**src/rtl/stopwatch_pkg.sv**
```systemverilog
// Shared constants and types for the stopwatch 7-segment display path.
// Segment patterns are {g,f,e,d,c,b,a}, active-high before any pin inversion.
package stopwatch_pkg;

  localparam int NUM_DIGITS = 6;

  localparam int MIN_MAX    = 59;
  localparam int SEC_MAX    = 59;
  localparam int SUBSEC_MAX = 99;

  typedef logic [2:0] digit_t;

  localparam digit_t LAST_DIGIT = digit_t'(NUM_DIGITS - 1);

  localparam logic [6:0] SEG_DIGIT [0:9] = '{
    7'h3F, 7'h06, 7'h5B, 7'h4F, 7'h66,
    7'h6D, 7'h7D, 7'h07, 7'h7F, 7'h6F
  };
  localparam logic [6:0] SEG_DASH  = 7'h40;
  localparam logic [6:0] SEG_BLANK = 7'h00;

  typedef struct packed {
    logic [5:0] min;
    logic [5:0] sec;
    logic [6:0] subsec;
  } snap_t;

  function automatic logic snap_illegal(snap_t s);
    return (s.min > 6'(MIN_MAX)) || (s.sec > 6'(SEC_MAX)) ||
           (s.subsec > 7'(SUBSEC_MAX));
  endfunction

endpackage

```
**src/rtl/stopwatch_display_seg7_decode.sv**
```systemverilog
// BCD digit to 7-segment pattern. Error forces a dash and wins over blanking;
// codes above 9 fall through to blank.
module seg7_decode
  import stopwatch_pkg::*;
(
  input  logic [3:0] bcd,
  input  logic       blank,
  input  logic       error,
  output logic [6:0] seg
);

  always_comb begin
    seg = SEG_BLANK;
    if (error) begin
      seg = SEG_DASH;
    end else if (!blank) begin
      for (int i = 0; i < 10; i++) begin
        if (bcd == 4'(i)) seg = SEG_DIGIT[i];
      end
    end
  end

endmodule

```
**src/rtl/stopwatch_display.sv**
```systemverilog
// Six-digit multiplexed MM.SS.CC display driver. A snapshot of the stopwatch
// fields is taken once per scan frame so a frame never mixes two time values.
module stopwatch_display
  import stopwatch_pkg::*;
#(
  parameter int SCAN_DIV       = 4,
  parameter int BLANK_LZ       = 1,
  parameter int SEG_ACTIVE_LOW = 0
) (
  input  logic       clk,
  input  logic       reset,
  input  logic [5:0] min,
  input  logic [5:0] sec,
  input  logic [6:0] subsec,
  input  logic       hold,
  output logic [6:0] seg,
  output logic       dp,
  output logic [5:0] an,
  output logic       frame_tick
);

  localparam int CNT_W = $clog2(SCAN_DIV);
  localparam logic [CNT_W-1:0] CNT_LAST = CNT_W'(SCAN_DIV - 1);

  logic [CNT_W-1:0] div_cnt;
  digit_t           digit;
  snap_t            snap;
  logic             boundary;

  assign boundary = (div_cnt == CNT_LAST) && (digit == LAST_DIGIT);

  always_ff @(posedge clk or posedge reset) begin
    if (reset) begin
      div_cnt    <= '0;
      digit      <= '0;
      snap       <= '0;
      frame_tick <= 1'b0;
    end else begin
      if (div_cnt == CNT_LAST) begin
        div_cnt <= '0;
        digit   <= (digit == LAST_DIGIT) ? digit_t'(0) : digit + digit_t'(1);
      end else begin
        div_cnt <= div_cnt + CNT_W'(1);
      end
      // Hold only matters at the frame boundary; mid-frame changes are ignored.
      if (boundary && !hold) begin
        snap.min    <= min;
        snap.sec    <= sec;
        snap.subsec <= subsec;
      end
      frame_tick <= boundary;
    end
  end

  logic [6:0] field;
  logic [3:0] bcd;
  logic       error;
  logic       lz_blank;
  logic [6:0] seg_pat;

  always_comb begin
    field = '0;
    case (digit)
      3'd0, 3'd1: field = {1'b0, snap.min};
      3'd2, 3'd3: field = {1'b0, snap.sec};
      default:    field = snap.subsec;
    endcase
  end

  // Even digits show the tens, odd digits the units of their field.
  assign bcd      = digit[0] ? 4'(field % 7'd10) : 4'(field / 7'd10);
  assign error    = snap_illegal(snap);
  assign lz_blank = (BLANK_LZ != 0) && (digit == digit_t'(0)) && (bcd == 4'd0);

  seg7_decode u_seg7_decode (
    .bcd   (bcd),
    .blank (lz_blank),
    .error (error),
    .seg   (seg_pat)
  );

  logic       slot_active;
  logic [5:0] an_pre;
  logic [6:0] seg_pre;
  logic       dp_pre;

  // Slot 0 of every digit is dark so the previous digit cannot ghost.
  assign slot_active = (div_cnt != '0);

  always_comb begin
    an_pre = '0;
    for (int i = 0; i < NUM_DIGITS; i++) begin
      an_pre[i] = slot_active && (digit == digit_t'(i));
    end
  end

  assign seg_pre = slot_active ? seg_pat : SEG_BLANK;
  assign dp_pre  = slot_active && !error &&
                   ((digit == digit_t'(1)) || (digit == digit_t'(3)));

  assign seg = (SEG_ACTIVE_LOW != 0) ? ~seg_pre : seg_pre;
  assign dp  = (SEG_ACTIVE_LOW != 0) ? ~dp_pre  : dp_pre;
  assign an  = (SEG_ACTIVE_LOW != 0) ? ~an_pre  : an_pre;

endmodule

```
**config.mk**
```make
export PLATFORM = asap7
export DESIGN_NAME = stopwatch_display
export DESIGN_NICKNAME = d
export VERILOG_FILES = /design/src/rtl/stopwatch_pkg.sv /design/src/rtl/stopwatch_display_seg7_decode.sv /design/src/rtl/stopwatch_display.sv
export SDC_FILE = /design/constraint.sdc
export NUM_CORES = 1
export LEC_CHECK = 0
export BUFFER_PORTS_ARGS = -buffer_cell BUFx2_ASAP7_75t_R
export CAP_MARGIN = 25
export CORE_UTILIZATION = 30
export CORNER = WC
export DETAILED_ROUTE_END_ITERATION = 7
export SLEW_MARGIN = 20
export SYNTH_ARGS = -nofsm -noshare
export SYNTH_HDL_FRONTEND = slang
export SYNTH_SLANG_ARGS = --single-unit
```
**constraint.sdc**
```tcl
# times in ps, capacitances in fF
create_clock -name clk -period 1260 [get_ports clk]
set_clock_uncertainty 10 [all_clocks]
set_input_delay 63 -clock clk [delete_from_list [all_inputs] [get_ports clk]]
set_output_delay 63 -clock clk [all_outputs]
set_load 1 [all_outputs]
```
Word level (Yosys, flattened, before mapping)
Cells that the tools add are included.
Storage, ports and cells
  output and inout bits: 15
  input bits: 22
  flip-flop bits (word level): 25
  word-level logic and storage cells: 66
Operators by class
  add/sub/neg operators: 2
  mux-type cells: 17
  divide/modulo/power cells: 2
  $lt $le $gt $ge: 3
  reduce and logical (&&, ||, !) cells: 21
  equality and inequality tests: 15
Operator list (count)
  7-bit 2-to-1 mux: 11
  4-bit by 3-bit equality test with 1-bit output, second input constant: 4
  7-bit one-hot mux with 2 select lines: 1
  6-bit > comparator, second input constant: 2
  6-bit 2-to-1 mux: 2
  1-bit logical AND: 11
  4-bit by 2-bit equality test with 1-bit output, second input constant: 2
  4-bit equality test, second input constant: 2
  7-bit by 4-bit divider with 7-bit output, second input constant: 1
  7-bit > comparator, second input constant: 1
  7-bit by 4-bit remainder unit with 7-bit output, second input constant: 1
  3-bit by 2-bit equality test with 1-bit output, second input constant: 2
  3-bit equality test, second input constant: 2
  4-bit by 1-bit equality test with 1-bit output, second input constant: 1
  4-bit logical NOT: 1
  4-bit 2-to-1 mux: 1
  2-bit OR reduction: 2
  3-bit by 1-bit adder with 3-bit output, second input constant: 1
  3-bit by 1-bit equality test with 1-bit output, second input constant: 1
  3-bit logical NOT: 1
  1-bit logical OR: 3
  3-bit 2-to-1 mux: 1
  2-bit by 1-bit adder with 2-bit output, second input constant: 1
  2-bit equality test, second input constant: 1
  other kinds (3): 4

Logic depth before layout (Yosys ltp)
Gate-level depths: netlist (run 1).
  word-level depth: 19
  gate-level depth with buffers: 14
  mapped depth without buffers: 10

Hierarchy
Synthesis (run 1) repeated with hierarchy kept, for this count alone.
Unflattened totals
  cells, all modules: 271
  area total of the unflattened synthesis: 34.103 um^2
Modules (own cells, without submodules)
  stopwatch_display: times used 1, seq. area each 9.477 um^2, area an instance 30.574 um^2, cells an instance 234
  seg7_decode: times used 1, seq. area each 0.000 um^2, area an instance 3.528 um^2, cells an instance 37

Worst setup path after synthesis (run 1)
Ideal clock, no wire load.
  kind: register to output
  from: reg digit[2]
  to: out seg[1]
  arrival time: 635.1 ps
  path buffers: 3
  path slack: 551.9 ps
  data required time: 1187.0 ps
  cell stages (with the launch flop): 13
  path through: DFFASRHQNx1 > BUFx3 > OR3x1 > AO221x1 > AO32x1 > AO21x1 > AO21x1 > AO221x1 > BUFx6f > OR2x2 > OR3x1 > OA211x2 > BUFx6f
On the way
  word-level cells in the longest chain between the ends: 19
  elaborated cells on any way between the ends: 34
  those cells by class: div: 2; eq/ne: 12; mux: 15; reduce/logical: 5
Ends and longest elaborated chain
  start: declaration: RTL line stopwatch_display.sv:26  | digit_t digit;
  start signal: assignment: RTL line stopwatch_display.sv:41  | digit <= (digit == LAST_DIGIT) ? digit_t'(0) : digit + digit_t'(1);
  3-bit by 2-bit equality test with 1-bit output (tied with other cells): RTL line stopwatch_display.sv:63  | case (digit)
  2-bit OR reduction: RTL line stopwatch_display.sv:63
  7-bit one-hot mux with 2 select lines: RTL line stopwatch_display.sv:63
  7-bit by 4-bit divider with 7-bit output or 7-bit by 4-bit remainder unit with 7-bit output (tied branches): RTL line stopwatch_display.sv:71  | assign bcd = digit[0] ? 4'(field % 7'd10) : 4'(field / 7'd10);
  4-bit 2-to-1 mux: RTL line stopwatch_display.sv:71
  4-bit logical NOT: RTL line stopwatch_display_seg7_decode.sv:18, stopwatch_display.sv:73
  6-bit 2-to-1 mux (2 in a row): RTL line stopwatch_display_seg7_decode.sv:18  | if (bcd == 4'(i)) seg = SEG_DIGIT[i];
  7-bit 2-to-1 mux (8 in a row): RTL line stopwatch_display_seg7_decode.sv:18
  7-bit 2-to-1 mux (*): RTL line stopwatch_display_seg7_decode.sv:16  | end else if (!blank) begin
  7-bit 2-to-1 mux (*): RTL line stopwatch_display_seg7_decode.sv:14  | if (error) begin
  7-bit 2-to-1 mux (*): RTL line stopwatch_display.sv:97  | assign seg_pre = slot_active ? seg_pat : SEG_BLANK;
  end: declaration: RTL line stopwatch_display.sv:16  | output logic [6:0] seg,
Mark *: on every way between the ends. The rest lies on a longest branch, timed or not.

Worst setup path in the final report (run 1)
  from: reg digit[1]
  to: out seg[1]
Same word-level chain as after synthesis.

==> out/results.ini, run 1 <==
[routing]
num_vias = 2545
wl_m3_um = 325
wl_per_cell_um = 1.61
wl_m4_um = 43
vias_per_cell = 6.43
first_iter_violations = 94
firstDrtPassIters = 4
drt-m2-wl_um = 251
drc = 0
highest_layer = M5
antenna_left = 0
finalWirelength_um = 638

[synth]
ys_async_sr_fraction_pct = 100
ys_ff_latch = 25
synth_flop_cell = DFFASRHQNx1
synth.avg_cell_area_um2 = 0.129
synth_area_um2 = 32.3
ys_warn_count = 1
seq_area_frac_synth_pct = 29.4
netlist_instances = 251
synthDistinctLibCells = 34

[finish]
final_cells = 396
diodes = 0
synthToLayoutAreaGrowth_pct = 19.3
nNetsFinal = 343
mostFrequentLayoutCells = BUFx2 (61), NAND2x1 (30), OA21x2 (30)
final_cell_area_um2 = 38.5
final_common_cell = BUFx2
drive_gt1_share_pct = 41.3

[global_routing]
grt_pass1_wl_mm = 1.07
grt_pass1_vias = 2351
grt_max_degree = 27
grt_overflow = 0
track_usage_pct = 5.17

[floorplan]
die_y_um = 12.4
rows = 38
core_um2 = 106
die_w_um = 12.4
ioPinCount = 37
dieArea_um2 = 153
start_util_pct = 30.5

[flow_run]
cap_violations = 0

[timing]
max_slew_margin_pct = 31.9
period_needed_ps = 943
whs_ps = 19.2
slew_viol_final = 0
rsz0062_at_grt = no
setup-tns-final_ps = 0
max_freq_ghz = 1.06
max_slew.worst_pin.slew_ps = 218
setup_viol = 0
min_period_over_period_pct = 74.9
fin_ws_ps = 317
finalHoldViolCount = 0

[place]
io_buffers = 36
post-dp-hpwl_um = 504
post-place-ws_ps = 414
dpl_cell_area_um2 = 36.8
gp_congestion = 0.561
placed_cells = 373

[setup_path]
crit_arrival_ps = 870
crit_required_ps = 1187
critPathKind = reg -> out
cp-start-kind = register
reg2reg_slack_ps = 687
crit_path_max_incr_delay_ps = 191
cp_cell_sequence = INVx2 -> AO21x1 -> AO21x1 -> AND2x2 -> AO21x1 -> AO21x1 -> AO221x1 -> OR2x2 -> OR3x1 -> OA211x2 -> BUFx2
critPathMostFrequentCell = AO21x1
cp_top_family = compound AO/OA/AOI/OAI gates
crit_fanout = 18
worst_setup_path_end_kind = output pin
crit_slowest_cell = DFFASRHQNx1
cp.buffers_inverters = 2

[clocking]
h-tree-depth = 1
max-clock-path-buffers = 2
cts_resized = 0
clock_latency_ps = 75
clkTransAtPathRegs_ps = 73
clock_sinks = 25
postCtsSetupRepairBufs = 0
root_buffer = BUFx2
postCtsHoldBufs = 19
cts_made_buffers = 3
cts_tree = done

[power_and_ir_drop]
p_leak_nw = 380
vdd_drop_max_uv = 308
p_per_area_nw_per_um2 = 1110

[hold_path]
hp-class = in -> reg

[run_status]
status = complete, no violations

## cell usage after synthesis (6+ instances only)
cell / count / area, µm²
AND4x1: 6 / 0.612
OA211x2: 6 / 0.700
DFFASRHQNx1: 25 / 9.48
NAND2x1: 30 / 2.62
AO221x1: 8 / 1.17
OA21x2: 30 / 3.06
INVx1: 14 / 0.612
AND3x1: 10 / 0.875
BUFx2: 10 / 0.729
AOI21x1: 6 / 0.700
NOR2x1: 11 / 0.962
OR3x1: 9 / 0.787
AO21x1: 22 / 1.92
AND2x2: 18 / 1.57
## registers in the layout, indices dropped and copies added, names as in the netlist
register,flops
digit,3
div_cnt,2
frame_tick,1
snap,19
## area by class of cell
cell class | count | area, µm²
clock inverters | 1 | 0.0875
tie cells | 25 | 1.09
clock buffers | 3 | 0.219
inverters | 15 | 0.671
well taps | 76 | 2.22
fillers | 540 | 67.3
flip-flops and latches | 25 | 9.48
repair buffers | 58 | 4.23
multi-input cells | 193 | 20.5
## power by group
| part | switching (mW) | internal (mW) | leakage [nW] |
|---|---|---|---|
| Clock | 0.00583 | 0.00229 | 4.24 |
| Sequential | 0.00122 | 0.0155 | 62.4 |
| Combinational | 0.00797 | 0.00969 | 314 |
## metrics by stage
step           total power [mW]  utilization, %
2_1_floorplan            0.0321               -
3_3_place_gp             0.0345            34.8
3_5_place_dp             0.0345            34.8
4_1_cts                  0.0432            36.4
5_1_grt                  0.0448            36.4
6_report                 0.0429            36.4
## routing by layer
metal  vias to the layer above  GRT usage, %
M6                           0             0
M1                        1015             -
M2                        1387          11.9
M4                          23          1.24
M7                           -             0
M5                           0          1.44
M3                         120          10.5
## worst min-delay path: stages
cell	delay (ps)
BUFx2	23
BUFx2	26
OA21x2	34
## final timing paths
kind / from / endpoint / cells after the start
setup / recovery: digit[1] / seg[1] / 11
hold / removal: subsec[4] / snap[4] / 3
setup reg to reg: digit[1] / snap[11] / 5
hold reg to reg: div_cnt[0] / div_cnt[0] / 0
max in group asynchronous: reset / snap[1] / 3
min in group asynchronous: reset / snap[13] / 3
## cell families (layout without fill, tap and decap cells)
family          Yosys count  count (layout)  share of synthesized area [%]
compound gates           97              97                           36.2
simple gates             93              93                           25.9
xor+xnor                  3               3                           1.49
other cells               1              25                          0.136
flops                    25              25                           29.4
buf+inv                  32              77                           6.96
(Power assumes the default switching activity.)
==> run 2, diff against run 1 <==
- ABC_AREA: unset -> 1
- clock period: 1260 -> 845 ps (I/O delays scaled with it)
==> run 2 against run 1 <==
  * Utilization is 3.8 points higher
  * Flip-flop and latch count stayed put
  * Combinational power is 78% higher
  * Cell count is 10% higher
  * Critical path type unchanged
  * Sequential share of layout area is 1.1 points lower
  * Critical path depth is 11 higher
  * Sequential power is 41% higher
  * Hold slack worse by 12 ps
  * The run now ends with negative setup slack unresolved
  * Largest power group unchanged
  * Via count is 5.0% lower
  * First-iteration DRC count is 39% lower
  * Synthesized cell count is 1.2% higher
==> out/results.ini, run 2 <==
[run_status]
status = finished with violations
failed_checks = negative setup slack

[synth]
synth_top_area_cell = DFFASRHQNx1
netlist_instances = 254
ys_ff_latch = 25
synth_common_cells = INVx1 (38), NOR2x1 (33), DFFASRHQNx1 (25)
synth_comb_area_leader = simple AND/OR/NAND/NOR gates
yosysMostFrequentCell = INVx1
synth_area_um2 = 30.5
synth-simple-area-share_pct = 29.0
seq_area_frac_synth_pct = 31.1
synth.avg_cell_area_um2 = 0.120
synth_flop_cell = DFFASRHQNx1
yosys.area.top_type_share_pct = 31.1
synth-xor-area-share_pct = 2.11
synth-adder-area-share_pct = 0
ys_async_sr_fraction_pct = 100
synth_compound_area_share_pct = 28.1
synthDistinctLibCells = 31
yosys-top-cells-area = DFFASRHQNx1 (31%), NOR2x1 (9.5%), AOI21x1 (8.4%)
ys_warn_count = 1

[hold_path]
hold_depth = 3
hp-start = sec[1]
hp-class = in -> reg

[setup_path]
worst_setup_path_end_kind = output pin
cp_cell_sequence = BUFx3 -> BUFx3 -> AOI21x1 -> AOI21x1 -> NOR2x1 -> AOI211x1 -> BUFx2 -> NOR2x1 -> INVx1 -> AOI21x1 -> INVx1 -> NAND2x1 -> OAI21x1 -> BUFx3 -> INVx2 -> AO21x2 -> INVx2 -> OAI21x1 -> NOR2x1 -> NOR2x1 -> NOR2x1 -> BUFx3
crit_fanout = 5
crit_slowest_cell = DFFASRHQNx1
crit_path_max_incr_delay_ps = 115
timing.rr.start = digit[2]
critPathLaunch = digit[1]
critPathMostFrequentCell = NOR2x1
cp-start-kind = register
critPathKind = reg -> out
crit_required_ps = 793
crit_arrival_ps = 824
rr_worst_depth = 8

[timing]
finalHoldViolCount = 0
rsz0062_at_grt = yes
max_slew.worst_pin.slew_ps = 166
max_slew_margin_pct = 48.1
period_needed_ps = 876
min_period_over_period_pct = 104
setup_viol = 7
fin_ws_ps = -31.3
max_freq_ghz = 1.14
setup-tns-final_ps = -191
slew_viol_final = 0

[finish]
synthToLayoutAreaGrowth_pct = 32.5
seq_area_um2 = 9.48
top_regs = snap (19), digit (3), div_cnt (2)
nNetsFinal = 386
multi_input_area_um2 = 18.1
drive_gt1_share_pct = 38.0
final_common_cell = BUFx2
mostFrequentLayoutCells = BUFx2 (77), INVx1 (36), NOR2x1 (33)
regMostFlops = snap
fill_cells = 539
largest_reg_flops = 19
diodes = 0

[routing]
antenna_left = 0
firstDrtPassIters = 2
wl_per_cell_um = 1.32
vias_per_cell = 5.53
num_vias = 2418
drc = 0
finalWirelength_um = 578
first_iter_violations = 57

[floorplan]
core_um2 = 100
ioPinCount = 37
rows = 37
start_util_pct = 30.4
die_y_um = 12.1
dieArea_um2 = 146
die_w_um = 12.1

[clocking]
cts_made_buffers = 3
root_buffer = BUFx2
cts_tree = done
clock_latency_ps = 72
max-clock-path-buffers = 2
clock_sinks = 25
clkTransAtPathRegs_ps = 63
h-tree-depth = 1

[power_and_ir_drop]
p_leak_nw = 443
p_per_area_nw_per_um2 = 1670
vdd_drop_max_uv = 487

[place]
post-dp-hpwl_um = 465
gp_congestion = 0.504
post-place-ws_ps = -2.73
io_buffers = 36

[flow_run]
cap_violations = 0

[global_routing]
grt_pass1_wl_mm = 1.01
grt_pass1_vias = 2394
track_usage_pct = 4.97
grt_max_degree = 26
grt_overflow = 0

run 2: cell types whose count changed in the layout (fill, tap and decap cells not counted), sizes merged, moves of 9 or more:
cell | previous run | this run
BUF | 61 | 96
NOR2 | 11 | 36
NAND2 | 30 | 21
OA21 | 30 | 12
AOI21 | 6 | 22
AND2 | 18 | 8
INV | 16 | 43
OAI21 | 5 | 18
run 2: cells by family after synthesis:
kind of cell	count (synthesis)
AO/OA/AOI/OAI	77
flip-flops	25
buffers and inverters	54
other	1
AND/OR/NAND/NOR	93
XOR/XNOR	4
run 2: worst paths after layout:
path | endpoint | slack, ps
max in group asynchronous | snap[16] | 768
worst max register to register | snap[5] | 229
worst max-delay path | seg[3] | -31
worst min-delay path | snap[8] | 7
min in group asynchronous | snap[0] | 10
worst min register to register | div_cnt[0] | 67
run 2: final cells by class:
type	instances	area share, %
flip-flops and latches	25	23.5
repair buffers	92	17.7
well taps	74	5.35
multi-input cells	174	45.0
inverters	43	5.02
clock buffers	4	0.723
tie cells	25	2.71
run 2: timing repair:
item                       CTS  global route
hold buffers                19             1
setup buffers               24             4
gates resized for setup     18             2
pin swaps                   16             6
setup endpoints to repair    7             7
hold endpoints to repair    19             1
cloned                       0             0
run 2: routing by layer:
metal | wire, µm | global-route usage (%)
M5 | 17 | 1.15
M4 | 28 | 1.16
M6 | 0 | 0
M2 | 221 | 10.6
M3 | 311 | 11.1
M7 | 0 | 0
run 2: critical path: cells and delay by family (launching register included):
| kind | cells | cell delay (ps) |
|---|---|---|
| buffers and inverters | 9 | 259 |
| AOI/OAI and AO/OA | 7 | 227 |
| and+or+nand+nor | 6 | 148 |
| DFF | 1 | 115 |
run 2: report_power, final:
| group | internal (mW) | total (mW) | switching [mW] |
|---|---|---|---|
| Clock | 0.00377 | 0.0116 | 0.00786 |
| Combinational | 0.0153 | 0.0320 | 0.0163 |
| Sequential | 0.0222 | 0.0237 | 0.00142 |
run 2: stage by stage:
step	hold slack (ps)	instances	area (µm²)	util [%]	power [mW]
6_report	6.84	437	40.3	40.2	0.0673
5_1_grt	0.660	437	40.3	40.2	0.0706
4_1_cts	6.44	432	39.9	39.8	0.0674
3_5_place_dp	67.3	385	35.9	35.8	0.0514
3_3_place_gp	66.0	385	35.9	35.8	0.0512
2_1_floorplan	47.1	278	31.5	-	0.0466
==> run 3, diff against run 2 <==
- CELL_PAD_IN_SITES_DETAIL_PLACEMENT: unset -> 1
- CELL_PAD_IN_SITES_GLOBAL_PLACEMENT: unset -> 1
- PLACE_DENSITY_LB_ADDON: unset -> 0.1
==> run 3 against run 2 <==
  * The flow still finishes with violations (negative setup slack)
  * Sequential power about the same
  * Sequential share of layout area up 0.051 points
  * Utilization down 0.087 points
  * Fmax up 1.3%
  * Cell count down 0.23%
  * Global-route usage up 0.76 points
  * Critical path depth down 3
  * Non-clock buffer count down 1
  * First-iteration DRC count up 51%
  * Critical path type unchanged
  * Largest power group unchanged
==> out/results.ini, run 3 (synthesized netlist as in run 2, its figures left out) <==
[finish]
largest_reg_flops = 19
synthToLayoutAreaGrowth_pct = 32.2
final_cell_area_um2 = 40.3
final_cells = 436
final_common_cell = BUFx2
regMostFlops = snap
fill_cells = 721
drive_gt1_share_pct = 37.8
post-route-util_pct = 40.1
nNetsFinal = 385
diodes = 0
mostFrequentLayoutCells = BUFx2 (78), INVx1 (37), NOR2x1 (31)
top_regs = snap (19), digit (3), div_cnt (2)

[setup_path]
reg2reg_slack_ps = 263
worst_setup_path_end_kind = output pin
timing.rr.start = digit[2]
r2r_end = snap[3]
crit_arrival_ps = 812
crit_fanout = 8
cp-start-kind = register
rr_worst_depth = 8
critPathKind = reg -> out
crit_required_ps = 793

[place]
dpl_cell_area_um2 = 36.0
gp_congestion = 0.505
placed_cells = 386
post-dp-hpwl_um = 523
io_buffers = 36

[timing]
max_freq_ghz = 1.16
period_needed_ps = 865
min_period_over_period_pct = 102
max_slew_margin_pct = 46.8
rsz0062_at_grt = yes
whs_ps = 8.72
setup_viol = 7
max_slew.worst_pin.slew_ps = 170
slew_viol_final = 0
finalHoldViolCount = 0
fin_ws_ps = -19.7

[hold_path]
hp-class = in -> async

[clocking]
clkTransAtPathRegs_ps = 64
max-clock-path-buffers = 2
cts_made_buffers = 3
clock_sinks = 25
cts_tree = done
h-tree-depth = 1
clock_latency_ps = 74
root_buffer = BUFx2

[run_status]
status = finished with violations
failed_checks = negative setup slack

[flow_run]
cap_violations = 0

[routing]
first_iter_violations = 86
wl_per_cell_um = 1.52
vias_per_cell = 5.44
firstDrtPassIters = 4
antenna_left = 0
wl_m4_um = 28
wl_m3_um = 327
drt-m2-wl_um = 275
num_vias = 2370
finalWirelength_um = 661
drc = 0

[floorplan]
rows = 37
core_um2 = 100
start_util_pct = 30.4
die_w_um = 12.1
ioPinCount = 37
die_y_um = 12.1
dieArea_um2 = 146

[power_and_ir_drop]
p_per_area_nw_per_um2 = 1690
vdd_drop_max_uv = 474
p_leak_nw = 435
total_power_mw = 0.0681

[global_routing]
grt_overflow = 0
grt_max_degree = 28
grt_pass1_vias = 2476
grt_pass1_wl_mm = 1.12
track_usage_pct = 5.72

## run 3: worst max path at each step
stage	start	endpoint	slack, ps	cells past startpoint
CTS	digit[2]	seg[5]	-28	19
finish	digit[2]	seg[1]	-20	19
global route	digit[2]	seg[5]	-64	19
global placement	digit[1]	seg[5]	6	17
floorplan	digit[2]	seg[0]	87	17
detailed placement	digit[1]	seg[5]	2	17
## run 3: critical path: stages (launching register included)
cell,delay (ps)
DFFASRHQNx1,115
BUFx6f,45
NOR2x2,24
INVx2,15
OAI21x1,34
NAND3x2,42
OAI21x1,31
AOI21x1,29
NOR2x2,27
OAI21x1,32
XOR2x2,54
NOR2x2,19
OAI21x1,27
XOR2x2,57
AOI21x1,28
NAND3x1,48
OAI21x1,23
BUFx6f,35
NOR2x1,18
BUFx3,27
## run 3: final cells by class
| type | instances | area, µm² | area share (%) |
|---|---|---|---|
| Clock buffer | 4 | 0.292 | 0.724 |
| Inverter | 43 | 1.98 | 4.93 |
| Multi-Input combinational cell | 174 | 18.1 | 45.1 |
| Sequential cell | 25 | 9.48 | 23.5 |
| Tap cell | 74 | 2.16 | 5.36 |
| Tie cell | 25 | 1.09 | 2.72 |
| Timing Repair Buffer | 91 | 7.12 | 17.7 |
## run 3: power breakdown
group | internal, mW | leakage [nW] | switching (mW)
Clock | 0.00377 | 3.77 | 0.00827
Sequential | 0.0222 | 59.5 | 0.00154
Combinational | 0.0155 | 372 | 0.0164
## run 3: routing by layer
layer  GRT usage (%)  part of all wire [%]  up-vias
M7                 0                     0        -
M6                 0                     0        0
M5              1.62                   4.4        0
M4              1.27                   4.2       31
M3              12.1                    49       74
M2              12.7                    42     1251
M1                 -                     -     1014
## run 3: through the flow
step	setup TNS, ps	setup slack [ps]
global route	-421	-64.1
floorplan	0	87.0
CTS	-163	-27.7
detailed placement	0	2.01
finish	-126	-19.7
global placement	0	5.80
## run 3: timing repair
| item | CTS | global route |
|---|---|---|
| hold endpoints to repair | 19 | 9 |
| pin swaps | 13 | 11 |
| endpoints found under the setup margin | 7 | 7 |
| setup buffers | 15 | 3 |
| resized for setup | 16 | 2 |
| hold buffers | 19 | 9 |
